The PDK used here is IHP SG13G2 with a modified .lib file: the timing, capacitance and power values were changed, while the .lef, .gds and wire RC files are unchanged. All results below are for the modified .lib, and differ from what the original PDK gives.

===== src/rtl/execute_stage.sv =====
// Execute stage: operand forwarding, single-cycle ALU with {Z,N} flags, branch/jump
// resolution, and an iterative shift-add / restoring-divide unit that stalls the front end.
`timescale 1ns/1ps
module execute_stage #(
  parameter int WIDTH     = 32,
  parameter int MD_CYCLES = 32
) (
  input  logic             clk,
  input  logic             rst_n,
  input  logic             ex_flush_in,
  input  logic             ex_hold,
  input  logic [WIDTH-1:0] ex_PC_next,
  input  logic [WIDTH-1:0] ex_reg_1_data,
  input  logic [WIDTH-1:0] ex_reg_2_data,
  input  logic [WIDTH-1:0] ex_imm,
  input  logic [1:0]       ex_fwd_1_sel,
  input  logic [1:0]       ex_fwd_2_sel,
  input  logic [WIDTH-1:0] ex_fwd_mem_data,
  input  logic [WIDTH-1:0] ex_fwd_wb_data,
  input  logic [1:0]       ex_ALU_src,
  input  logic [4:0]       ex_ALU_OP,
  input  logic             ex_Branch,
  input  logic [1:0]       ex_br_cond,
  input  logic             ex_Jump,
  input  logic [1:0]       ex_FL,
  output logic [WIDTH-1:0] ex_result,
  output logic [WIDTH-1:0] ex_store_data,
  output logic [1:0]       ex_FL_new,
  output logic             ex_redirect,
  output logic [WIDTH-1:0] ex_target,
  output logic             ex_stall,
  output logic             ex_md_busy
);

  localparam int SH_W  = $clog2(WIDTH);
  localparam int CNT_W = $clog2(MD_CYCLES);
  localparam logic [CNT_W-1:0] CNT_LAST = CNT_W'(MD_CYCLES - 1);

  localparam logic [4:0] OP_ADD = 5'd0,  OP_SUB = 5'd1,  OP_AND = 5'd2,  OP_OR   = 5'd3;
  localparam logic [4:0] OP_XOR = 5'd4,  OP_NOT = 5'd5,  OP_SLL = 5'd6,  OP_SRL  = 5'd7;
  localparam logic [4:0] OP_SRA = 5'd8,  OP_CMP = 5'd9,  OP_PASSB = 5'd10;
  localparam logic [4:0] OP_MUL = 5'd16, OP_DIV = 5'd17, OP_REM = 5'd18;

  typedef enum logic [1:0] {S_IDLE, S_BUSY, S_DONE} md_state_t;

  md_state_t         state_q, state_d;
  logic [CNT_W-1:0]  cnt_q, cnt_d;
  logic              md_busy_q, md_busy_d;
  logic [WIDTH-1:0]  md_a_q, md_a_d;
  logic [WIDTH-1:0]  md_b_q, md_b_d;
  logic [WIDTH-1:0]  acc_q, acc_d;
  logic [4:0]        kind_q, kind_d;

  logic [WIDTH-1:0]        rs1_fwd, rs2_fwd, op_a, op_b, alu_res, md_res;
  logic signed [WIDTH-1:0] op_a_s;
  logic [SH_W-1:0]         shamt;
  logic                    is_md, cond_ok;
  logic [WIDTH:0]          rem_shift, rem_diff;

  always_comb begin
    unique case (ex_fwd_1_sel)
      2'b01:   rs1_fwd = ex_fwd_mem_data;
      2'b10:   rs1_fwd = ex_fwd_wb_data;
      default: rs1_fwd = ex_reg_1_data;
    endcase
    unique case (ex_fwd_2_sel)
      2'b01:   rs2_fwd = ex_fwd_mem_data;
      2'b10:   rs2_fwd = ex_fwd_wb_data;
      default: rs2_fwd = ex_reg_2_data;
    endcase
    unique case (ex_ALU_src)
      2'b00:   begin op_a = rs1_fwd;    op_b = rs2_fwd; end
      2'b01:   begin op_a = rs1_fwd;    op_b = ex_imm;  end
      2'b10:   begin op_a = ex_PC_next; op_b = ex_imm;  end
      default: begin op_a = rs1_fwd;    op_b = '0;      end
    endcase
  end

  assign op_a_s = op_a;
  assign shamt  = op_b[SH_W-1:0];
  assign is_md  = (ex_ALU_OP == OP_MUL) || (ex_ALU_OP == OP_DIV) || (ex_ALU_OP == OP_REM);

  always_comb begin
    alu_res = '0;
    case (ex_ALU_OP)
      OP_ADD:   alu_res = op_a + op_b;
      OP_SUB:   alu_res = op_a - op_b;
      OP_AND:   alu_res = op_a & op_b;
      OP_OR:    alu_res = op_a | op_b;
      OP_XOR:   alu_res = op_a ^ op_b;
      OP_NOT:   alu_res = ~op_a;
      OP_SLL:   alu_res = op_a << shamt;
      OP_SRL:   alu_res = op_a >> shamt;
      OP_SRA:   alu_res = op_a_s >>> shamt;
      OP_CMP:   alu_res = op_a - op_b;
      OP_PASSB: alu_res = op_b;
      default:  alu_res = '0;
    endcase
  end

  // Restoring divide: remainder lives in acc_q, dividend shifts out of md_a_q as quotient shifts in
  assign rem_shift = {acc_q, md_a_q[WIDTH-1]};
  assign rem_diff  = rem_shift - {1'b0, md_b_q};

  always_comb begin
    state_d  = state_q;
    cnt_d    = cnt_q;
    md_a_d   = md_a_q;
    md_b_d   = md_b_q;
    acc_d    = acc_q;
    kind_d   = kind_q;
    ex_stall = 1'b0;
    case (state_q)
      S_IDLE: begin
        if (is_md && !ex_flush_in) begin
          ex_stall = 1'b1;
          md_a_d   = op_a;
          md_b_d   = op_b;
          acc_d    = '0;
          cnt_d    = '0;
          kind_d   = ex_ALU_OP;
          if ((ex_ALU_OP != OP_MUL) && (op_b == '0)) begin
            md_a_d  = '1;
            acc_d   = op_a;
            state_d = S_DONE;
          end else begin
            state_d = S_BUSY;
          end
        end
      end
      S_BUSY: begin
        if (ex_flush_in) begin
          state_d = S_IDLE;
        end else begin
          ex_stall = 1'b1;
          if (kind_q == OP_MUL) begin
            if (md_b_q[0]) acc_d = acc_q + md_a_q;
            md_a_d = md_a_q << 1;
            md_b_d = md_b_q >> 1;
          end else if (!rem_diff[WIDTH]) begin
            acc_d  = rem_diff[WIDTH-1:0];
            md_a_d = {md_a_q[WIDTH-2:0], 1'b1};
          end else begin
            acc_d  = rem_shift[WIDTH-1:0];
            md_a_d = {md_a_q[WIDTH-2:0], 1'b0};
          end
          cnt_d = cnt_q + 1'b1;
          if (cnt_q == CNT_LAST) state_d = S_DONE;
        end
      end
      S_DONE: begin
        if (ex_flush_in || !ex_hold) state_d = S_IDLE;
      end
      default: state_d = S_IDLE;
    endcase
    md_busy_d = (state_d != S_IDLE);
  end

  always_ff @(posedge clk or negedge rst_n) begin
    if (!rst_n) begin
      state_q   <= S_IDLE;
      cnt_q     <= '0;
      md_busy_q <= 1'b0;
    end else begin
      state_q   <= state_d;
      cnt_q     <= cnt_d;
      md_busy_q <= md_busy_d;
    end
  end

  always_ff @(posedge clk) begin
    md_a_q <= md_a_d;
    md_b_q <= md_b_d;
    acc_q  <= acc_d;
    kind_q <= kind_d;
  end

  assign md_res = (kind_q == OP_DIV) ? md_a_q : acc_q;

  always_comb begin
    unique case (ex_br_cond)
      2'b00:   cond_ok = 1'b1;
      2'b01:   cond_ok = ex_FL[1];
      2'b10:   cond_ok = !ex_FL[1];
      default: cond_ok = ex_FL[0];
    endcase
  end

  assign ex_result     = (state_q == S_DONE) ? md_res : alu_res;
  assign ex_FL_new     = {(ex_result == '0), ex_result[WIDTH-1]};
  assign ex_store_data = rs2_fwd;
  assign ex_redirect   = !ex_stall && !ex_flush_in && (ex_Jump || (ex_Branch && cond_ok));
  assign ex_target     = ex_Jump ? rs1_fwd : (ex_PC_next + ex_imm);
  assign ex_md_busy    = md_busy_q;

endmodule


===== config.mk =====
export PLATFORM = ihp-sg13g2
export DESIGN_NAME = execute_stage
export DESIGN_NICKNAME = d
export VERILOG_FILES = /design/src/rtl/execute_stage.sv
export SDC_FILE = /design/constraint.sdc
export NUM_CORES = 1
export LEC_CHECK = 0
export ABC_AREA = 1
export BUFFER_PORTS_ARGS = -buffer_cell sg13g2_buf_4
export CORE_MARGIN = 22
export CORE_UTILIZATION = 30
export DETAILED_ROUTE_END_ITERATION = 10
export LIB_FILES = /design/modified/sg13g2_stdcell_typ_1p20V_25C.lib
export PLACE_DENSITY = 0.54
export SYNTH_ARGS = -nofsm -noshare
export SYNTH_HDL_FRONTEND = slang
export SYNTH_SLANG_ARGS = --single-unit

===== constraint.sdc =====
create_clock -name clk -period 2.12 [get_ports clk]
set_clock_uncertainty 0.15 [all_clocks]
set_input_delay 0 -clock clk [delete_from_list [all_inputs] [get_ports clk]]
set_output_delay 0 -clock clk [all_outputs]
set_load 0.01 [all_outputs]

===== ihp-sg13g2_excerpts/config.mk =====
# Some lines of ihp-sg13g2/config.mk
# A value set with ?= is a default, which the design's own settings replace.
export DONT_USE_CELLS += \
sg13g2_lgcp_1 \
sg13g2_sighold \
sg13g2_slgcp_1 \
sg13g2_dfrbp_2
export CORE_MARGIN ?= 17.5
export PLACE_DENSITY ?= 0.65
export MIN_ROUTING_LAYER    ?= Metal2
export MAX_ROUTING_LAYER    ?= Metal5

===== ihp-sg13g2_excerpts/tech.lef =====
# Some lines of ihp-sg13g2/lef/sg13g2_tech.lef
LAYER Metal2
  TYPE ROUTING ;
  DIRECTION VERTICAL ;
  PITCH 0.48 ;
  WIDTH 0.20 ;
END Metal2
LAYER Metal3
  TYPE ROUTING ;
  DIRECTION HORIZONTAL ;
  PITCH 0.42 ;
  WIDTH 0.20 ;
END Metal3
LAYER Metal4
  TYPE ROUTING ;
  DIRECTION VERTICAL ;
  PITCH 0.48 ;
  WIDTH 0.20 ;
END Metal4
LAYER Metal5
  TYPE ROUTING ;
  DIRECTION HORIZONTAL ;
  PITCH 0.42 ;
  WIDTH 0.20 ;
END Metal5
# Some lines of ihp-sg13g2/lef/sg13g2_stdcell.lef
SITE CoreSite
  CLASS CORE ;
  SIZE 0.48 BY 3.78 ;
END CoreSite

===== ihp-sg13g2_excerpts/setRC.tcl =====
# Some lines of ihp-sg13g2/setRC.tcl
# kohm/um and pF/um, for estimates until the routed wires are extracted.
set_layer_rc -layer Metal2 -resistance 2.53519E-03 -capacitance 1.69121E-04
set_layer_rc -layer Metal3 -resistance 1.54329E-03 -capacitance 1.82832E-04
set_layer_rc -layer Metal4 -resistance 6.31424E-04 -capacitance 1.66454E-04
set_layer_rc -layer Metal5 -resistance 6.84051E-04 -capacitance 8.57431E-05
set_wire_rc -signal -resistance 2.07259E-03 -capacitance 1.73072E-04
set_wire_rc -clock -resistance 2.48603E-03 -capacitance 1.44812E-04

===== ihp-sg13g2_excerpts/modified/cells.lib =====
/* modified .lib: these are not the original PDK's values */
/* Excerpt of the modified library that the flow read. Cells: for some kinds of gate, the type with
   the most total area after synthesis of run 1. Some cells of the worst setup path after layout of
   run 1 are included. Delay tables are given for some arcs of that path, cut to the rows and
   columns near its slews and loads. Further tables are examples, with their first few index points
   only. Everything else is left out. */
/* /design/modified/sg13g2_stdcell_typ_1p20V_25C.lib (modified) */
library (sg13g2_stdcell_typ_1p20V_25C) {
  delay_model : table_lookup;
  capacitive_load_unit (1,pf);
  leakage_power_unit : "1pW";
  time_unit : "1ns";
  voltage_unit : "1V";
  nom_voltage : 1.2;
  power_lut_template (POWER_7x7ds1) {
    variable_1 : input_transition_time;
    variable_2 : total_output_net_capacitance;
  }
  lu_table_template (TIMING_DELAY_7x7ds1) {
    variable_1 : input_net_transition;
    variable_2 : total_output_net_capacitance;
  }
  power_lut_template (passive_POWER_7x1ds1) {
    variable_1 : input_transition_time;
  }
  cell (sg13g2_a21oi_1) {
    area : 9.072;
    cell_leakage_power : 85.8578;
    pin (Y) {
      direction : "output";
      function : "!((A1*A2)+B1)";
      max_capacitance : 0.3;
      timing () {
        related_pin : "A1";
        timing_sense : negative_unate;
        timing_type : combinational;
        cell_rise (TIMING_DELAY_7x7ds1) {
          index_1 ("0.0186, 0.0966, 0.174");
          index_2 ("0.001, 0.0234");
          values ( \
            "0.0375282, 0.142962", \
            "0.0581182, 0.16893", \
            "0.0693893, 0.190762" \
          );
        }
      }
    }
    pin (A1) {
      direction : "input";
      capacitance : 0.0030742;
    }
    pin (A2) {
      direction : "input";
      capacitance : 0.00311048;
    }
    pin (B1) {
      direction : "input";
      capacitance : 0.00293586;
    }
  }
  cell (sg13g2_and2_1) {
    area : 9.072;
    cell_leakage_power : 90.8226;
    pin (X) {
      direction : "output";
      function : "(A*B)";
      max_capacitance : 0.3;
      timing () {
        related_pin : "A";
        timing_sense : positive_unate;
        timing_type : combinational;
        cell_rise (TIMING_DELAY_7x7ds1) {
          index_1 ("0.0186, 0.0966");
          index_2 ("0.001, 0.0234");
          values ( \
            "0.0550269, 0.112118", \
            "0.0817444, 0.139643" \
          );
        }
      }
    }
    pin (A) {
      direction : "input";
      capacitance : 0.00223745;
    }
    pin (B) {
      direction : "input";
      capacitance : 0.00223179;
    }
  }
  cell (sg13g2_buf_1) {
    area : 7.2576;
    cell_leakage_power : 62.8807;
    pin (X) {
      direction : "output";
      function : "A";
      max_capacitance : 0.3;
    }
    pin (A) {
      direction : "input";
      capacitance : 0.00201442;
    }
  }
  cell (sg13g2_buf_16) {
    area : 45.36;
    pin (X) {
      direction : "output";
      function : "A";
      max_capacitance : 4.8;
      timing () {
        related_pin : "A";
        timing_sense : positive_unate;
        timing_type : combinational;
        cell_rise (TIMING_DELAY_7x7ds1) {
          index_1 ("0.0186, 0.0966");
          index_2 ("0.001, 0.3744");
          values ( \
            "0.0307833, 0.0714681", \
            "0.0514855, 0.0928268" \
          );
        }
      }
    }
    pin (A) {
      direction : "input";
      capacitance : 0.0151744;
    }
  }
  cell (sg13g2_dfrbpq_1) {
    area : 48.9888;
    cell_leakage_power : 214.417;
    pin (Q) {
      direction : "output";
      function : "IQ";
      max_capacitance : 0.3;
      timing () {
        related_pin : "CLK";
        timing_sense : non_unate;
        timing_type : rising_edge;
        cell_rise (TIMING_DELAY_7x7ds1) {
          index_1 ("0.0186, 0.0966");
          index_2 ("0.001, 0.0234");
          values ( \
            "0.0953503, 0.135149", \
            "0.118269, 0.158418" \
          );
        }
      }
    }
    pin (CLK) {
      direction : "input";
      capacitance : 0.00360058;
      internal_power () {
        rise_power (passive_POWER_7x1ds1) {
          index_1 ("0.0186, 0.0966");
          values ( \
            "0.00927931, 0.00895482" \
          );
        }
      }
    }
    pin (D) {
      direction : "input";
      capacitance : 0.00184551;
    }
    pin (RESET_B) {
      direction : "input";
      capacitance : 0.00661266;
    }
    ff (IQ,IQN) {
      clear : "RESET_B'";
      clocked_on : "CLK";
      next_state : "D";
    }
  }
  cell (sg13g2_inv_1) {
    area : 5.4432;
    cell_leakage_power : 45.9923;
    pin (Y) {
      direction : "output";
      function : "!(A)";
      max_capacitance : 0.3;
    }
    pin (A) {
      direction : "input";
      capacitance : 0.00346961;
    }
  }
  cell (sg13g2_inv_8) {
    area : 18.144;
    pin (Y) {
      direction : "output";
      function : "!(A)";
      max_capacitance : 2.4;
      timing () {
        related_pin : "A";
        timing_sense : negative_unate;
        timing_type : combinational;
        cell_fall (TIMING_DELAY_7x7ds1) {
          index_1 ("0.0186, 0.0966");
          index_2 ("0.001, 0.1872, 0.312");
          values ( \
            "0.00844666, 0.0383266, 0.0567874", \
            "0.0164749, 0.0624796, 0.0826371" \
          );
        }
      }
    }
    pin (A) {
      direction : "input";
      capacitance : 0.0271653;
    }
  }
  cell (sg13g2_mux2_1) {
    area : 18.144;
    cell_leakage_power : 192.144;
    pin (X) {
      direction : "output";
      function : "(!S*A0)+(S*A1)";
      max_capacitance : 0.3;
      timing () {
        related_pin : "A0";
        timing_sense : positive_unate;
        timing_type : combinational;
        cell_rise (TIMING_DELAY_7x7ds1) {
          index_1 ("0.0186, 0.0966, 0.174");
          index_2 ("0.001, 0.0234, 0.039");
          values ( \
            "0.0404365, 0.076582, 0.0993018", \
            "0.0586134, 0.0949291, 0.117698", \
            "0.0709826, 0.107755, 0.130598" \
          );
        }
      }
    }
    pin (A0) {
      direction : "input";
      capacitance : 0.00241908;
    }
    pin (A1) {
      direction : "input";
      capacitance : 0.00250961;
    }
    pin (S) {
      direction : "input";
      capacitance : 0.00439377;
    }
  }
  cell (sg13g2_nand2_1) {
    area : 7.2576;
    cell_leakage_power : 43.8726;
    pin (Y) {
      direction : "output";
      function : "!(A*B)";
      max_capacitance : 0.3;
      internal_power () {
        related_pin : "B";
        rise_power (POWER_7x7ds1) {
          index_1 ("0.0186, 0.0966");
          index_2 ("0.001, 0.0234");
          values ( \
            "0.00141943, 0.00152679", \
            "0.00130842, 0.00142773" \
          );
        }
      }
    }
    pin (A) {
      direction : "input";
      capacitance : 0.00268391;
    }
    pin (B) {
      direction : "input";
      capacitance : 0.00276965;
    }
  }
  cell (sg13g2_nand2_2) {
    area : 10.8864;
    pin (Y) {
      direction : "output";
      function : "!(A*B)";
      max_capacitance : 0.6;
      timing () {
        related_pin : "A";
        timing_sense : negative_unate;
        timing_type : combinational;
        cell_fall (TIMING_DELAY_7x7ds1) {
          index_1 ("0.0186, 0.0966, 0.174");
          index_2 ("0.001, 0.0468, 0.078");
          values ( \
            "0.0174882, 0.0809468, 0.122841", \
            "0.0306584, 0.107028, 0.14943", \
            "0.0380894, 0.129681, 0.174685" \
          );
        }
      }
    }
    pin (A) {
      direction : "input";
      capacitance : 0.00520021;
    }
    pin (B) {
      direction : "input";
      capacitance : 0.00531321;
    }
  }
  cell (sg13g2_nor2_1) {
    area : 7.2576;
    cell_leakage_power : 41.4618;
    pin (Y) {
      direction : "output";
      function : "!(A+B)";
      max_capacitance : 0.3;
      timing () {
        related_pin : "B";
        timing_sense : negative_unate;
        timing_type : combinational;
        cell_rise (TIMING_DELAY_7x7ds1) {
          index_1 ("0.0186, 0.0966");
          index_2 ("0.001, 0.0234");
          values ( \
            "0.0173674, 0.0822632", \
            "0.028576, 0.0995621" \
          );
        }
      }
      internal_power () {
        related_pin : "B";
        rise_power (POWER_7x7ds1) {
          index_1 ("0.0186, 0.0966, 0.174");
          index_2 ("0.001, 0.0234, 0.039");
          values ( \
            "0.00169615, 0.0020134, 0.00201531", \
            "0.00163281, 0.00182107, 0.00184804", \
            "0.00174982, 0.00180427, 0.00181873" \
          );
        }
      }
    }
    pin (A) {
      direction : "input";
      capacitance : 0.00325353;
    }
    pin (B) {
      direction : "input";
      capacitance : 0.00312339;
    }
  }
  cell (sg13g2_nor2b_1) {
    area : 9.072;
    pin (Y) {
      direction : "output";
      function : "!(A+!B_N)";
      max_capacitance : 0.3;
      timing () {
        related_pin : "A";
        timing_sense : negative_unate;
        timing_type : combinational;
        cell_fall (TIMING_DELAY_7x7ds1) {
          index_1 ("0.0186, 0.0966, 0.174");
          index_2 ("0.001, 0.0234");
          values ( \
            "0.0107138, 0.0361191", \
            "0.0211088, 0.0586961", \
            "0.0266958, 0.0755335" \
          );
        }
      }
    }
    pin (A) {
      direction : "input";
      capacitance : 0.00312812;
    }
    pin (B_N) {
      direction : "input";
      capacitance : 0.00242455;
    }
  }
  cell (sg13g2_o21ai_1) {
    area : 9.072;
    cell_leakage_power : 59.5208;
    pin (Y) {
      direction : "output";
      function : "!((A1+A2)*B1)";
      max_capacitance : 0.3;
      timing () {
        related_pin : "A1";
        timing_sense : negative_unate;
        timing_type : combinational;
        cell_rise (TIMING_DELAY_7x7ds1) {
          index_1 ("0.0186, 0.0966, 0.174");
          index_2 ("0.001, 0.0234");
          values ( \
            "0.0401049, 0.134176", \
            "0.057209, 0.153619", \
            "0.0683304, 0.170259" \
          );
        }
      }
    }
    pin (A1) {
      direction : "input";
      capacitance : 0.00397843;
    }
    pin (A2) {
      direction : "input";
      capacitance : 0.00394191;
    }
    pin (B1) {
      direction : "input";
      capacitance : 0.00378736;
    }
  }
  cell (sg13g2_or2_1) {
    area : 9.072;
    cell_leakage_power : 57.4475;
    pin (X) {
      direction : "output";
      function : "(A+B)";
      max_capacitance : 0.3;
      timing () {
        related_pin : "A";
        timing_sense : positive_unate;
        timing_type : combinational;
        cell_rise (TIMING_DELAY_7x7ds1) {
          index_1 ("0.0186, 0.0966");
          index_2 ("0.001, 0.0234, 0.039");
          values ( \
            "0.0343837, 0.074628, 0.101122", \
            "0.0570535, 0.0976171, 0.124144" \
          );
        }
      }
    }
    pin (A) {
      direction : "input";
      capacitance : 0.00246875;
    }
    pin (B) {
      direction : "input";
      capacitance : 0.00229712;
    }
  }
  cell (sg13g2_tiehi) {
    area : 7.2576;
    cell_leakage_power : 33.0977;
    pin (L_HI) {
      direction : "output";
      function : "1";
    }
  }
  cell (sg13g2_xnor2_1) {
    area : 14.5152;
    cell_leakage_power : 138.285;
    pin (Y) {
      direction : "output";
      function : "!(A^B)";
      max_capacitance : 0.3;
      timing () {
        related_pin : "A";
        timing_sense : non_unate;
        timing_type : combinational;
        cell_rise (TIMING_DELAY_7x7ds1) {
          index_1 ("0.0186, 0.0966, 0.174");
          index_2 ("0.001, 0.0234, 0.039");
          values ( \
            "0.0484125, 0.165909, 0.245949", \
            "0.0729246, 0.194539, 0.274902", \
            "0.088152, 0.219267, 0.300324" \
          );
        }
      }
    }
    pin (A) {
      direction : "input";
      capacitance : 0.00545314;
    }
    pin (B) {
      direction : "input";
      capacitance : 0.00493566;
    }
  }
}

The following results are with the modified .lib, not the original.
**After elaboration in Yosys (flattened, before gate mapping)**

Cells that the tools add are included.

- Register bits after elaboration: 109
- Word-level logic and storage cells: 116

- Mux-type cells: 38
- Equal/unequal tests: 31
- Bitwise logic cells: 4
- Shift operators: 3
- Reductions and logical operators: 27
- Add/sub/neg operators: 6

Operators by type and width:

| operator | count |
|---|---|
| $mux 32 | 16 |
| $pmux 32 s2 | 6 |
| $pmux 32 s10 | 1 |
| $add 32x32->32 | 3 |
| $logic_not 32->1 | 2 |
| $sub 33x32->33 | 1 |
| $and 32x32->32 | 1 |
| $not 32->32 | 1 |
| $or 32x32->32 | 1 |
| $shl 32x5->32 | 1 |
| $shr 32x5->32 | 1 |
| $sshr 32x5->32 | 1 |
| $sub 32x32->32 | 1 |
| $xor 32x32->32 | 1 |
| $eq 5x5->1 const B | 6 |
| $eq 5x3->1 const B | 4 |
| $eq 5x4->1 const B | 3 |
| $eq 2x1->1 const B | 5 |
| $eq 2x2->1 const B | 5 |
| $eq 5x2->1 const B | 2 |
| $mux 2 | 5 |
| $mux 5 | 2 |
| $pmux 5 s2 | 1 |
| $reduce_and 4->1 | 2 |
| 18 further kinds | 37 |

**Longest topological paths before layout**

Gate-level depths: netlist of run 1.

- Word-level depth: 9
- Depth in mapped cells: 53
- Depth with buffers taken out: 51

**Worst setup path before layout of run 1**

No wires, ideal clock.

- Kind: input to output
- Start: input ex_fwd_2_sel[1]
- End: output ex_FL_new[1]
- Cell stages on the path: 48
- Path slack: 0.325 ns
- Data required time: 1.970 ns
- Data arrival time: 1.645 ns
- Cells stage by stage: inv_2 > nor2_2 > buf_4 > inv_2 > nand2_2 > buf_8 > inv_2 > nand2_1 > nand2_1 > nor2b_1 > nor2_1 > buf_4 > inv_4 > nor3_2 > inv_1 > nor3_2 > nor2b_2 > nor2b_2 > [12 not listed] > nand2_2 > inv_1 > a21oi_1 > xnor2_1 > nor2b_1 > inv_1 > nand2b_2 > nor4_2 > inv_1 > nand2_2 > nand2_2 > nand2_2 > nand2_2 > nand2_2 > nand2_2 > nor2_2 > nand2_2 > nor2_2

- Cells in the longest elaborated chain, start to end: 7
- Elaborated cells between the ends (all ways): 15
- Classes of those cells: 2 x add/sub; 2 x eq/ne; 3 x shift; 4 x mux; 3 x bitwise; 1 x reduce/logical

RTL lines:

| what | line | text |
|---|---|---|
| start, declared | 17 | `input logic [1:0] ex_fwd_2_sel,` |
| $eq 2x2->1 / $eq 2x1->1 (equally long branches) | 66 | `unique case (ex_fwd_2_sel)` |
| $pmux 32 s2 * | 66 |  |
| named net ex_store_data[4] | 27 | `output logic [WIDTH-1:0] ex_store_data,` |
| $pmux 32 s2 * | 71 | `unique case (ex_ALU_src)` |
| $add 32x32->32, or another cell as far along | 86 | `OP_ADD: alu_res = op_a + op_b;` |
| $pmux 32 s10 * | 85 | `case (ex_ALU_OP)` |
| $mux 32 * | 189 | `assign ex_result = (state_q == S_DONE) ? md_res : alu_res;` |
| $logic_not 32->1 * | 190 | `assign ex_FL_new = {(ex_result == '0), ex_result[WIDTH-1]};` |
| end, declared | 28 | `output logic [1:0] ex_FL_new,` |

Mark *: on every way through the listed nets, which the timed path passes. The rest lies on a longest branch.

**Worst setup path after layout of run 1**

- Start: input ex_fwd_2_sel[1]
- End: output ex_FL_new[1]

- Cells in the longest elaborated chain, start to end: 7
- Elaborated cells between the ends (all ways): 15
- Classes of those cells: 2 x add/sub; 2 x eq/ne; 3 x shift; 4 x mux; 3 x bitwise; 1 x reduce/logical

RTL lines:

| what | line |
|---|---|
| $eq 2x2->1 / $eq 2x1->1 (equally long branches) | 66 |
| $pmux 32 s2 * | 66 |
| $pmux 32 s2 * | 71 |
| $add 32x32->32, or another cell as far along | 86 |
| $pmux 32 s10 * | 85 |
| $mux 32 * | 189 |
| $logic_not 32->1 * | 190 |

Every way passes the cells marked *; elsewhere a longest branch is shown, timed or not.

**The excerpt's cells in the synthesized netlist of run 1**

Cells by type:

| library cell | count | total area (um^2) |
|---|---|---|
| nor2_1 | 928 | 6735.1 |
| dfrbpq_1 | 109 | 5339.8 |
| nand2_1 | 374 | 2714.3 |
| nor2b_1 | 268 | 2431.3 |
| inv_1 | 437 | 2378.7 |
| o21ai_1 | 232 | 2104.7 |
| a21oi_1 | 211 | 1914.2 |
| buf_1 | 237 | 1720.1 |
| xnor2_1 | 88 | 1277.3 |
| or2_1 | 26 | 235.9 |
| nand2_2 | 20 | 217.7 |
| mux2_1 | 8 | 145.2 |
| and2_1 | 7 | 63.5 |
| inv_8 | 1 | 18.1 |
| tiehi | 1 | 7.3 |
| types not in the excerpt (23) | 855 | 9187.8 |
| total | 3802 | 36490.9 |

**Slew, load and delay along the final worst setup path of run 1**

Extracted parasitics: loads include the wires, and delays are computed at the effective capacitance, not at the whole load.

- Kind: input to output
- Arrival at the input port: 0.0000 ns

Arcs:

| library cell | pins | transitions | wire delay to the input (ns) | input slew (ns) | fanout | output load (pF) | cell delay (ns) | arrival at the output (ns) |
|---|---|---|---|---|---|---|---|---|
| buf_16 | A to X | rise to rise | 0.0003 | 0.0006 | 2 | 0.0381 | 0.0299 | 0.0302 |
| inv_8 | A to Y | rise to fall | 0.0004 | 0.0122 | 2 | 0.0123 | 0.0095 | 0.0402 |
| nor2_2 | A to Y | fall to rise | 0.0001 | 0.0054 | 4 | 0.0317 | 0.0611 | 0.1014 |
| inv_2 | A to Y | rise to fall | 0.0004 | 0.0701 | 2 | 0.0080 | 0.0210 | 0.1228 |
| nand2_2 | A to Y | fall to rise | 0.0000 | 0.0140 | 4 | 0.0229 | 0.0316 | 0.1544 |
| nor2b_2 | A to Y | rise to fall | 0.0002 | 0.0356 | 1 | 0.0088 | 0.0170 | 0.1717 |
| nor3_2 | C to Y | fall to rise | 0.0001 | 0.0150 | 2 | 0.0107 | 0.0436 | 0.2154 |
| nor2_2 | B to Y | rise to fall | 0.0001 | 0.0485 | 1 | 0.0079 | 0.0186 | 0.2342 |
| nor2_2 | A to Y | fall to rise | 0.0001 | 0.0151 | 1 | 0.0089 | 0.0303 | 0.2645 |
| buf_8 | A to X | rise to rise | 0.0001 | 0.0256 | 2 | 0.0373 | 0.0400 | 0.3046 |
| inv_8 | A to Y | rise to fall | 0.0011 | 0.0172 | 2 | 0.0100 | 0.0097 | 0.3154 |
| nor2_2 | B to Y | fall to rise | 0.0001 | 0.0054 | 2 | 0.0094 | 0.0256 | 0.3411 |
| [27 not listed] | - | - | - | - | - | - | - | - |
| nor2_2 | A to Y | fall to rise | 0.0001 | 0.0363 | 3 | 0.0166 | 0.0452 | 1.6644 |
| nor2_1 | B to Y | rise to fall | 0.0002 | 0.0411 | 1 | 0.0041 | 0.0177 | 1.6822 |
| nor2_1 | B to Y | fall to rise | 0.0000 | 0.0132 | 1 | 0.0045 | 0.0266 | 1.7089 |
| nor3_1 | C to Y | rise to fall | 0.0000 | 0.0260 | 1 | 0.0071 | 0.0196 | 1.7285 |
| nor2b_2 | A to Y | fall to rise | 0.0001 | 0.0245 | 1 | 0.0048 | 0.0213 | 1.7500 |
| nor2b_1 | A to Y | rise to fall | 0.0000 | 0.0194 | 2 | 0.0068 | 0.0174 | 1.7674 |
| nor2_1 | A to Y | fall to rise | 0.0000 | 0.0178 | 1 | 0.0068 | 0.0371 | 1.8045 |
| nand2_2 | A to Y | rise to fall | 0.0001 | 0.0350 | 1 | 0.0151 | 0.0404 | 1.8450 |
| nor2_2 | A to Y | fall to rise | 0.0004 | 0.0359 | 1 | 0.0161 | 0.0443 | 1.8896 |
| nand2_2 | B to Y | rise to fall | 0.0005 | 0.0402 | 1 | 0.0222 | 0.0551 | 1.9452 |
| nor2_2 | A to Y | fall to rise | 0.0007 | 0.0482 | 1 | 0.0132 | 0.0422 | 1.9881 |
| buf_4 | A to X | rise to rise | 0.0003 | 0.0351 | 1 | 0.0140 | 0.0496 | 2.0381 |

- Data arrival time: 2.0383 ns
- Data required time: 1.9700 ns
- Path slack: -0.0683 ns

The following results are with the modified .lib, not the original.
==> results of run 1 <==
[power by group through the flow]
stage	Clock (mW)	Combinational, mW	Sequential [mW]
2_1_floorplan	0	5.19	3.06
3_3_place_gp	0	7.48	3.41
3_5_place_dp	0	7.52	3.41
4_1_cts	1.71	7.62	3.40
5_1_grt	1.78	8.93	3.48
6_report	1.69	8.04	3.41
[cell usage after synthesis, types with 16 or more instances]
| library cell | n |
|---|---|
| a21oi_1 | 211 |
| nor3_2 | 33 |
| nor2b_2 | 18 |
| inv_1 | 437 |
| xor2_1 | 20 |
| buf_4 | 16 |
| buf_2 | 36 |
| nand2_1 | 374 |
| nor4_1 | 30 |
| nor3_1 | 270 |
| nor2_1 | 928 |
| or2_1 | 26 |
| dfrbpq_1 | 109 |
| nor2_2 | 26 |
| a221oi_1 | 49 |
| a21o_1 | 28 |
| nor2b_1 | 268 |
| nand2b_1 | 67 |
| nand3_1 | 67 |
| nand2_2 | 20 |
| o21ai_1 | 232 |
| xnor2_1 | 88 |
| a22oi_1 | 152 |
| buf_1 | 237 |
[sequential cells by signal, indices dropped and copies added, names as in the netlist]
name and flops:
ex_md_busy 1, acc_q 32, cnt_q 5, kind_q 5, md_a_q 32, state_q 2, md_b_q 32
[worst paths after layout]
kind | start | end | slack [ps] | depth (start not counted)
worst max-delay path | ex_fwd_2_sel[1] | ex_FL_new[1] | -70 | 51
worst min register to register | kind_q[2] | kind_q[2] | 2 | 1
worst max register to register | acc_q[0] | acc_q[31] | 140 | 42
worst min-delay path | ex_reg_2_data[13] | ex_store_data[13] | 2 | 4
min in group asynchronous | rst_n | ex_md_busy | 60 | 2
max in group asynchronous | rst_n | state_q[0] | 1740 | 2
[metrics by stage]
| step | setup WS, ps | cells |
|---|---|---|
| finish | -68.26 | 4711 |
| detailed placement | -186.7 | 4606 |
| CTS | -75.64 | 4672 |
| global placement | -172.7 | 4606 |
| global route | -190.6 | 4711 |
| floorplan | 325.0 | 3902 |
[cells by family after synthesis]
group / after synthesis / synth area share (%)
buffers and inverters: 746 / 13.54
multiplexers: 8 / 0.3978
AND/OR/NAND/NOR: 2152 / 48.41
AO/OA/AOI/OAI: 678 / 18.69
flip-flops: 109 / 14.63
other: 1 / 0.01989
XOR/XNOR: 108 / 4.296
[critical path: cells and delay by family]
family	cells	cell delay (ps)
compound gates	1	50
xor+xnor	1	110
buf+inv	12	330
simple gates	37	1530
[metal layers]
layer | vias up | track usage (%) | wire, um
Metal2 | 12550 | 24.83 | 61350
Metal4 | 14 | 1.250 | 10250
Metal1 | 13980 | - | -
Metal3 | 1028 | 19.31 | 64960
Metal5 | - | 0 | 96
[timing repair]
item	4_1_cts	5_1_grt
setup buffers	22	40
endpoints found under the setup margin	11	58
pin swaps	15	76
gates resized for setup	20	148
hold endpoints to repair	35	0
hold buffers	24	0
[final cells by class]
| type | instances | share of cell area, % |
|---|---|---|
| multi-input cells | 2946 | 56.55 |
| repair buffers | 1085 | 23.73 |
| flip-flops and latches | 109 | 11.23 |
| inverters | 450 | 5.304 |
| clock buffers | 17 | 1.621 |
| tie cells | 101 | 1.541 |
| clock inverters | 3 | 0.03432 |
==> qor.yml, run 1 <==
path_common_cell: "nand2_2"
cp_data_required_time_ps: 1970
hold_class: "primary input to primary output"
wl_per_cell_um: 29.01
drtIter0Drc: 1884
start_util_pct: 30.12
nNetsFinal: 4923
ys.flop_type: "dfrbpq_1"
run_status: "finished with violations"
cellLeakagePower_nw: 2705
grt_max_degree: 17
grt_use_total_pct: 11.20
place_hpwl_um: 120200
cts_inserted_buffers: 17
via_count: 27570
ioPinCount: 314
grt_pass1_vias: 26920
arrival_ps: 2040
p_int_mw: 7.018
finalWeightedCongestion: 0.6818
clkLatencyLatePin_ps: 120
cts_tree: "built"
cts-htree-levels: 4
worstSetupEndpointType: "primary output"
power_mw: 13.14
slowest_delay_ps: 110
fin_crit_ps: 2188
layout_commonest_cell: "nor2_1"
antenna-diode-count: 0
syn_avg_cell_area_um2: 9.599
core_um2: 121200
portBuffers: 313
regArea_um2: 5343
die_w_um: 392.8
clockBufferDepth: 2
post-route-drc-count: 0
crit_type: "primary input to primary output"
p_switching_mw: 6.117
cts-root-buf: "buf_16"
finalHoldViolCount: 0
grt_antenna_before_repair: 0
violations: "fanout limit, setup timing"
fin_crit_sh_pct: 103.2
fmax_mhz: 457.0
yosysTopAreaCell: "nor2_1"
rsz0062_at_grt: "yes"
cap_violations: 0
swShare_pct: 46.56
synthesis.area_um2: 36500
grt_pass1_wl_um: 196800
ant_nets: 0
fillers: 8417
nWellTaps: 0
startpoint_type: "primary input"
mostFrequentLayoutCells: "nor2_1 (902), buf_1 (616), inv_1 (436)"
timing.max_slew.rel_slack_pct: 84.79
chipHeight_um: 392.8
multiInputGateArea_um2: 26910
p_seq_share_pct: 25.9
drive_above_1_share_pct: 15.07
final_util_pct: 39.26
drtPass1Iterations: 5
powerDensity_nw_per_um2: 276.1
overflow: 0
stdcell_area_um2: 47580
cpMaxStageDelayCell: "xnor2_1"
via_per_inst: 5.852
place_area_um2: 44890
clock_power_share_pct: 12.8
synth_top_area_share_pct: 18.46
synth.distinct_cells: 38
wl_um: 136600
ir_drop_mv: 18.32
worstMarginPinSlew_ps: 381.3
finalSetupViolations: 4
ys_top_cells_by_area: "nor2_1 (18%), dfrbpq_1 (15%), nand2_1 (7.4%)"
dieArea_um2: 154300
ys_seq_area_share_pct: 14.63
fp-row-count: 92
setup_tns_ps: -153.8
fanout_violations: 1
drv_slew: 0
synth_seq_cells: 109
power_frac_comb_pct: 61.2
postSynthCellCount: 3802
area_growth_pct: 30.38
ys.warnings.count: 1
setup_ws_ps: -68.26
critical_path.max_fanout: 4
timing.hold.ws_ps: 1.807
cts_sinks: 109
Note: power is estimated with default switching activity, not from simulation.
==> run 2, diff against run 1 <==
--- a/config.mk
+++ b/config.mk
@@ -7,6 +7,7 @@
 export LEC_CHECK = 0
 export ABC_AREA = 1
 export BUFFER_PORTS_ARGS = -buffer_cell sg13g2_buf_4
+export CORE_ASPECT_RATIO = 0.9
 export CORE_MARGIN = 22
 export CORE_UTILIZATION = 30
 export DETAILED_ROUTE_END_ITERATION = 10
The following results are with the modified .lib, not the original.
==> run 2 against run 1 <==
Against the previous run: the run ends with hold timing, fanout limit, setup timing unresolved; utilization increased by 0.52 points; non-clock buffer count increased by 62; power increased by 0.31%; largest cell class unchanged.
==> qor.yml, run 2 (synthesis gave the netlist of run 1 again) <==
fin_crit_sh_pct: 100.5  # -2.7 points
worstSetupEndpointType: "primary output"
setup_tns_ps: -10.81  # +143.0 ps
core_um2: 120800  # -0.35%
worstMarginPinSlew_ps: 533.5  # +152.2 ps
overflow: 0  # unchanged
violations: "hold timing, fanout limit, setup timing"
nNetsFinal: 4985  # +1.3%
fp-row-count: 87  # -5.4%
grt_pass1_wl_um: 197500  # +0.33%
timing.max_slew.rel_slack_pct: 78.72  # -6.1 points
grt_antenna_before_repair: 0  # unchanged
ioPinCount: 314  # unchanged
clockBufferDepth: 2  # unchanged
fin_crit_ps: 2131  # -57.45 ps
cts-htree-levels: 4  # unchanged
arrival_ps: 1980  # -60 ps
dp_cells: 4663  # +1.2%
stdcell_area_um2: 48040  # +0.97%
place_ws_ps: -59.28  # +127.4 ps
grt_use_total_pct: 11.06  # -0.14 points
area_growth_pct: 31.64
hold_path_depth: 4  # unchanged
wl_um: 136000  # -0.50%
dieArea_um2: 154300  # about the same
cpMaxStageDelayCell: "and3_2"
drtPass1Iterations: 5  # unchanged
finalHoldViolCount: 2  # +2
via_per_inst: 5.757  # -1.6%
cellLeakagePower_nw: 2673  # -1.2%
post-route-drc-count: 0  # unchanged
cp_data_required_time_ps: 1970  # about the same
drv_slew: 0  # unchanged
chipHeight_um: 374.9  # -4.6%
grt_max_degree: 17  # unchanged
cts_sinks: 109  # unchanged
portBuffers: 313  # unchanged
cap_violations: 0  # unchanged
startpoint_type: "primary input"
fillers: 8383  # -0.40%
cts_tree: "built"
final_util_pct: 39.79  # +0.52 points
reg2reg_depth: 37  # -12%
ant_nets: 0  # unchanged
wl_per_cell_um: 28.48  # -1.8%
multiInputGateArea_um2: 26930  # about the same
hold_class: "primary input to primary output"
rsz0062_at_grt: "yes"
power_mw: 13.18  # +0.31%
critical_path.max_fanout: 4  # unchanged
regArea_um2: 5340  # about the same
finalWeightedCongestion: 0.5860  # -14%
setup_ws_ps: -10.81  # +57.45 ps
ir_drop_mv: 10.83  # -41%
fin_cells: 4774  # +1.3%
path_common_cell: "nand2_2"
fanout_violations: 1  # unchanged
powerDensity_nw_per_um2: 274.3  # -0.65%
mostFrequentLayoutCells: "nor2_1 (909), buf_1 (672), inv_1 (438)"
timing.hold.ws_ps: -0.5356  # -2.343 ps
run_status: "finished with violations"
start_util_pct: 30.22  # +0.11 points
crit_type: "primary input to primary output"
place_area_um2: 45390  # +1.1%
via_count: 27480  # -0.31%
clkLatencyLatePin_ps: 120  # about the same
drive_above_1_share_pct: 14.77  # -0.30 points
die_w_um: 411.7  # +4.8%
place_hpwl_um: 118900  # -1.1%
cts_inserted_buffers: 17  # unchanged
reg_top3: "acc_q: 32 flops, md_a_q: 32 flops, md_b_q: 32 flops"
drtIter0Drc: 1471  # -22%
finalSetupViolations: 1  # -3
layout_commonest_cell: "nor2_1"
cts-root-buf: "buf_16"
grt_pass1_vias: 27730  # +3.0%
fmax_mhz: 469.3  # +2.7%
nWellTaps: 0  # unchanged
slowest_delay_ps: 110  # about the same
## run 2: cell count changes in the layout (fill, tap and decap cells not counted), moves of 4 or more
cell / previous run / this run
nor3_1: 219 / 212
nor2b_2: 34 / 41
nor3_2: 84 / 91
buf_4: 323 / 333
buf_8: 34 / 30
nor2_2: 52 / 45
nor2_1: 902 / 909
dlygate4sd3_1: 23 / 32
buf_1: 616 / 672
nor2b_1: 252 / 245
buf_2: 85 / 78
## run 2: path summary, 6_finish.rpt
path                                   start                end  slack, ps
max                          ex_fwd_2_sel[0]       ex_FL_new[1]        -10
min                        ex_reg_2_data[27]  ex_store_data[27]       -0.5
max reg2reg                         acc_q[0]          acc_q[27]        140
min reg2reg                        kind_q[2]          kind_q[2]       -0.5
max in group asynchronous              rst_n         ex_md_busy       1740
min in group asynchronous              rst_n           cnt_q[3]         60
## run 2: what timing repair did
item,CTS,global route
resized for setup,7,150
hold buffers,33,0
setup buffers,2,61
endpoints found under the setup margin,30,54
pin swaps,3,62
hold endpoints to repair,46,0
## run 2: where the power goes
part	internal [mW]	switching [mW]	total, mW
sequential	2.96	0.441	3.40
clock	0.951	0.705	1.66
combinational	3.11	5.01	8.12
## run 2: final cells by class
cell class / count / area share, %
Antenna cell: 1 / 0.01133
Tie cell: 101 / 1.526
Timing Repair Buffer: 1147 / 24.43
Clock buffer: 17 / 1.605
Inverter: 450 / 5.231
Multi-Input combinational cell: 2946 / 56.04
Clock inverter: 3 / 0.03399
Sequential cell: 109 / 11.11
## run 2: worst max-delay path, delay by kind of cell
family | cells | cell delay [ps]
xor+xnor | 1 | 70
buf+inv | 9 | 250
simple gates | 39 | 1650
## run 2: per-layer routing
| metal | GRT usage, % | up-vias | routed length [um] | share of wire [%] |
|---|---|---|---|---|
| Metal4 | 0.1650 | 76 | 5026 | 3.7 |
| Metal3 | 19.65 | 773 | 64390 | 47 |
| Metal2 | 24.08 | 12550 | 64140 | 47 |
| Metal5 | 0.6376 | - | 2418 | 1.8 |
| Metal1 | - | 14090 | - | - |
==> run 3, diff against run 2 <==
--- a/config.mk
+++ b/config.mk
@@ -13,6 +13,7 @@
 export DETAILED_ROUTE_END_ITERATION = 10
 export LIB_FILES = /design/modified/sg13g2_stdcell_typ_1p20V_25C.lib
 export PLACE_DENSITY = 0.54
+export SETUP_SLACK_MARGIN = 0.2
 export SYNTH_ARGS = -nofsm -noshare
 export SYNTH_HDL_FRONTEND = slang
 export SYNTH_SLANG_ARGS = --single-unit
The following results are with the modified .lib, not the original.
==> run 3 against run 2 <==
Against the previous run: the flow still finishes with violations (hold timing, fanout limit, setup timing); critical path depth rose by 5; power rose by 16%; worst hold slack got worse by 2.5 ps; count of clock-buffer cells in the layout did not move; largest power group unchanged; highest routed layer unchanged.
==> qor.yml, run 3 (synthesis gave the netlist of run 1 again) <==
violations: "hold timing, fanout limit, setup timing"
startpoint_type: "flip-flop"
portBuffers: 313  # unchanged
place_hpwl_um: 118900  # unchanged
power_mw: 15.28  # +16%
clkLatencyLatePin_ps: 120  # about the same
stdcell_area_um2: 51740  # +7.7%
wl_um: 144200  # +6.0%
powerDensity_nw_per_um2: 295.3  # +7.6%
cts_inserted_buffers: 17  # unchanged
cellLeakagePower_nw: 2573  # -3.7%
cap_violations: 0  # unchanged
rsz0062_at_grt: "yes"
cts_sinks: 109  # unchanged
wl_per_cell_um: 28.16  # -1.1%
dieArea_um2: 154300  # unchanged
fmax_mhz: 438.7  # -6.5%
drv_slew: 0  # unchanged
setup_tns_ps: -1007  # -996.7 ps
fp-row-count: 87  # unchanged
via_per_inst: 5.722  # -0.61%
mostFrequentLayoutCells: "buf_1 (923), nor2_1 (863), inv_1 (432)"
grt_pass1_wl_um: 208700  # +5.7%
grt_use_total_pct: 11.67  # +0.61 points
hold_class: "primary input to primary output"
slowest_delay_ps: 110  # about the same
worstSetupEndpointType: "flip-flop"
worstMarginPinSlew_ps: 548.2  # +14.68 ps
drive_above_1_share_pct: 18.49  # +3.7 points
critPathTopFamily: "buffers and inverters"
start_util_pct: 30.22  # unchanged
cts_tree: "built"
antenna-diode-count: 0  # -1
grt_antenna_before_repair: 0  # unchanged
clockBufferDepth: 2  # unchanged
arrival_ps: 2170  # +190 ps
timing.max_slew.rel_slack_pct: 78.14  # -0.59 points
critical_path.max_fanout: 2  # -2
fin_crit_ps: 2280  # +148.9 ps
clkTransAtPathRegs_ps: 10
overflow: 0  # unchanged
reg_top3: "acc_q: 32 flops, md_a_q: 32 flops, md_b_q: 32 flops"
drtIter0Drc: 1891  # +29%
setup_ws_ps: -159.7  # -148.9 ps
via_count: 29300  # +6.6%
fin_cells: 5121  # +7.3%
dp_cells: 4663  # unchanged
ant_nets: 0  # unchanged
run_status: "finished with violations"
area_growth_pct: 41.76
cpMaxStageDelayCell: "dfrbpq_2"
crit_type: "flip-flop to flip-flop"
chipHeight_um: 374.9  # unchanged
ir_drop_mv: 9.488  # -12%
finalWeightedCongestion: 0.5860  # unchanged
fin_crit_sh_pct: 107.5  # +7.0 points
layout_commonest_cell: "buf_1"
finalSetupViolations: 9  # +8
grt_pass1_vias: 29100  # +5.0%
cp_data_required_time_ps: 2010  # +40 ps
cts-root-buf: "buf_16"
nWellTaps: 0  # unchanged
grt_max_degree: 17  # unchanged
place_area_um2: 45390  # unchanged
post-route-drc-count: 0  # unchanged
path_common_cell: "buf_1"
core_um2: 120800  # unchanged
cts-htree-levels: 4  # unchanged
nNetsFinal: 5333  # +7.0%
final_util_pct: 42.84  # +3.1 points
cp_num_buf_inv: 47  # +38
timing.hold.ws_ps: -3.034  # -2.498 ps
finalHoldViolCount: 1  # -1
die_w_um: 411.7  # unchanged
fanout_violations: 1  # unchanged
drtPass1Iterations: 5  # unchanged
ioPinCount: 314  # unchanged
[run 3: tightest hold or removal path: stages]
cell	delay [ps]
buf_4	30
inv_1	20
o21ai_1	50
buf_4	50
[run 3: metal layers]
layer,vias up,routed length (um),global-route usage (%)
Metal1,14760,-,-
Metal2,13350,67650,25.89
Metal3,1097,66040,20.05
Metal4,92,7983,0.5707
Metal5,-,2513,0.6442
[run 3: area by class of cell]
cell class / instances / area [um^2]
tie cells: 101 / 733.0
flip-flops and latches: 109 / 5343
inverters: 450 / 2527
clock inverters: 3 / 16.33
multi-input cells: 2946 / 27550
clock buffers: 17 / 771.1
repair buffers: 1495 / 14790
fillers: 8166 / 69020
[run 3: metrics by stage]
stage	hold slack (ps)	setup WS [ps]
6_report	-3.034	-159.7
5_1_grt	3.593	-248.7
4_1_cts	0.01676	52.20
3_5_place_dp	-50.71	-59.28
3_3_place_gp	-50.23	-48.62
2_1_floorplan	-130.7	325.0
[run 3: report_power, final]
group | switching [mW] | internal (mW)
Sequential | 0.455 | 2.96
Clock | 0.722 | 0.951
Combinational | 5.91 | 4.27
[run 3: worst paths after layout]
kind | startpoint | to | cells past startpoint | slack [ps]
max in group asynchronous | rst_n | ex_md_busy | 2 | 1750
worst min-delay path | ex_reg_2_data[22] | ex_store_data[22] | 4 | -3
worst max register to register | acc_q[0] | acc_q[1] | 54 | -160
worst max-delay path | acc_q[0] | acc_q[1] | 54 | -160
min in group asynchronous | rst_n | cnt_q[3] | 2 | 60
worst min register to register | kind_q[2] | kind_q[2] | 1 | -3
[run 3: what timing repair did]
| item | CTS | global route |
|---|---|---|
| pin swaps | 51 | 112 |
| hold endpoints to repair | 45 | 0 |
| hold buffers | 31 | 0 |
| setup buffers | 321 | 86 |
| gates resized for setup | 154 | 262 |
| gates cloned | 0 | 0 |
| setup endpoints to repair | 70 | 88 |
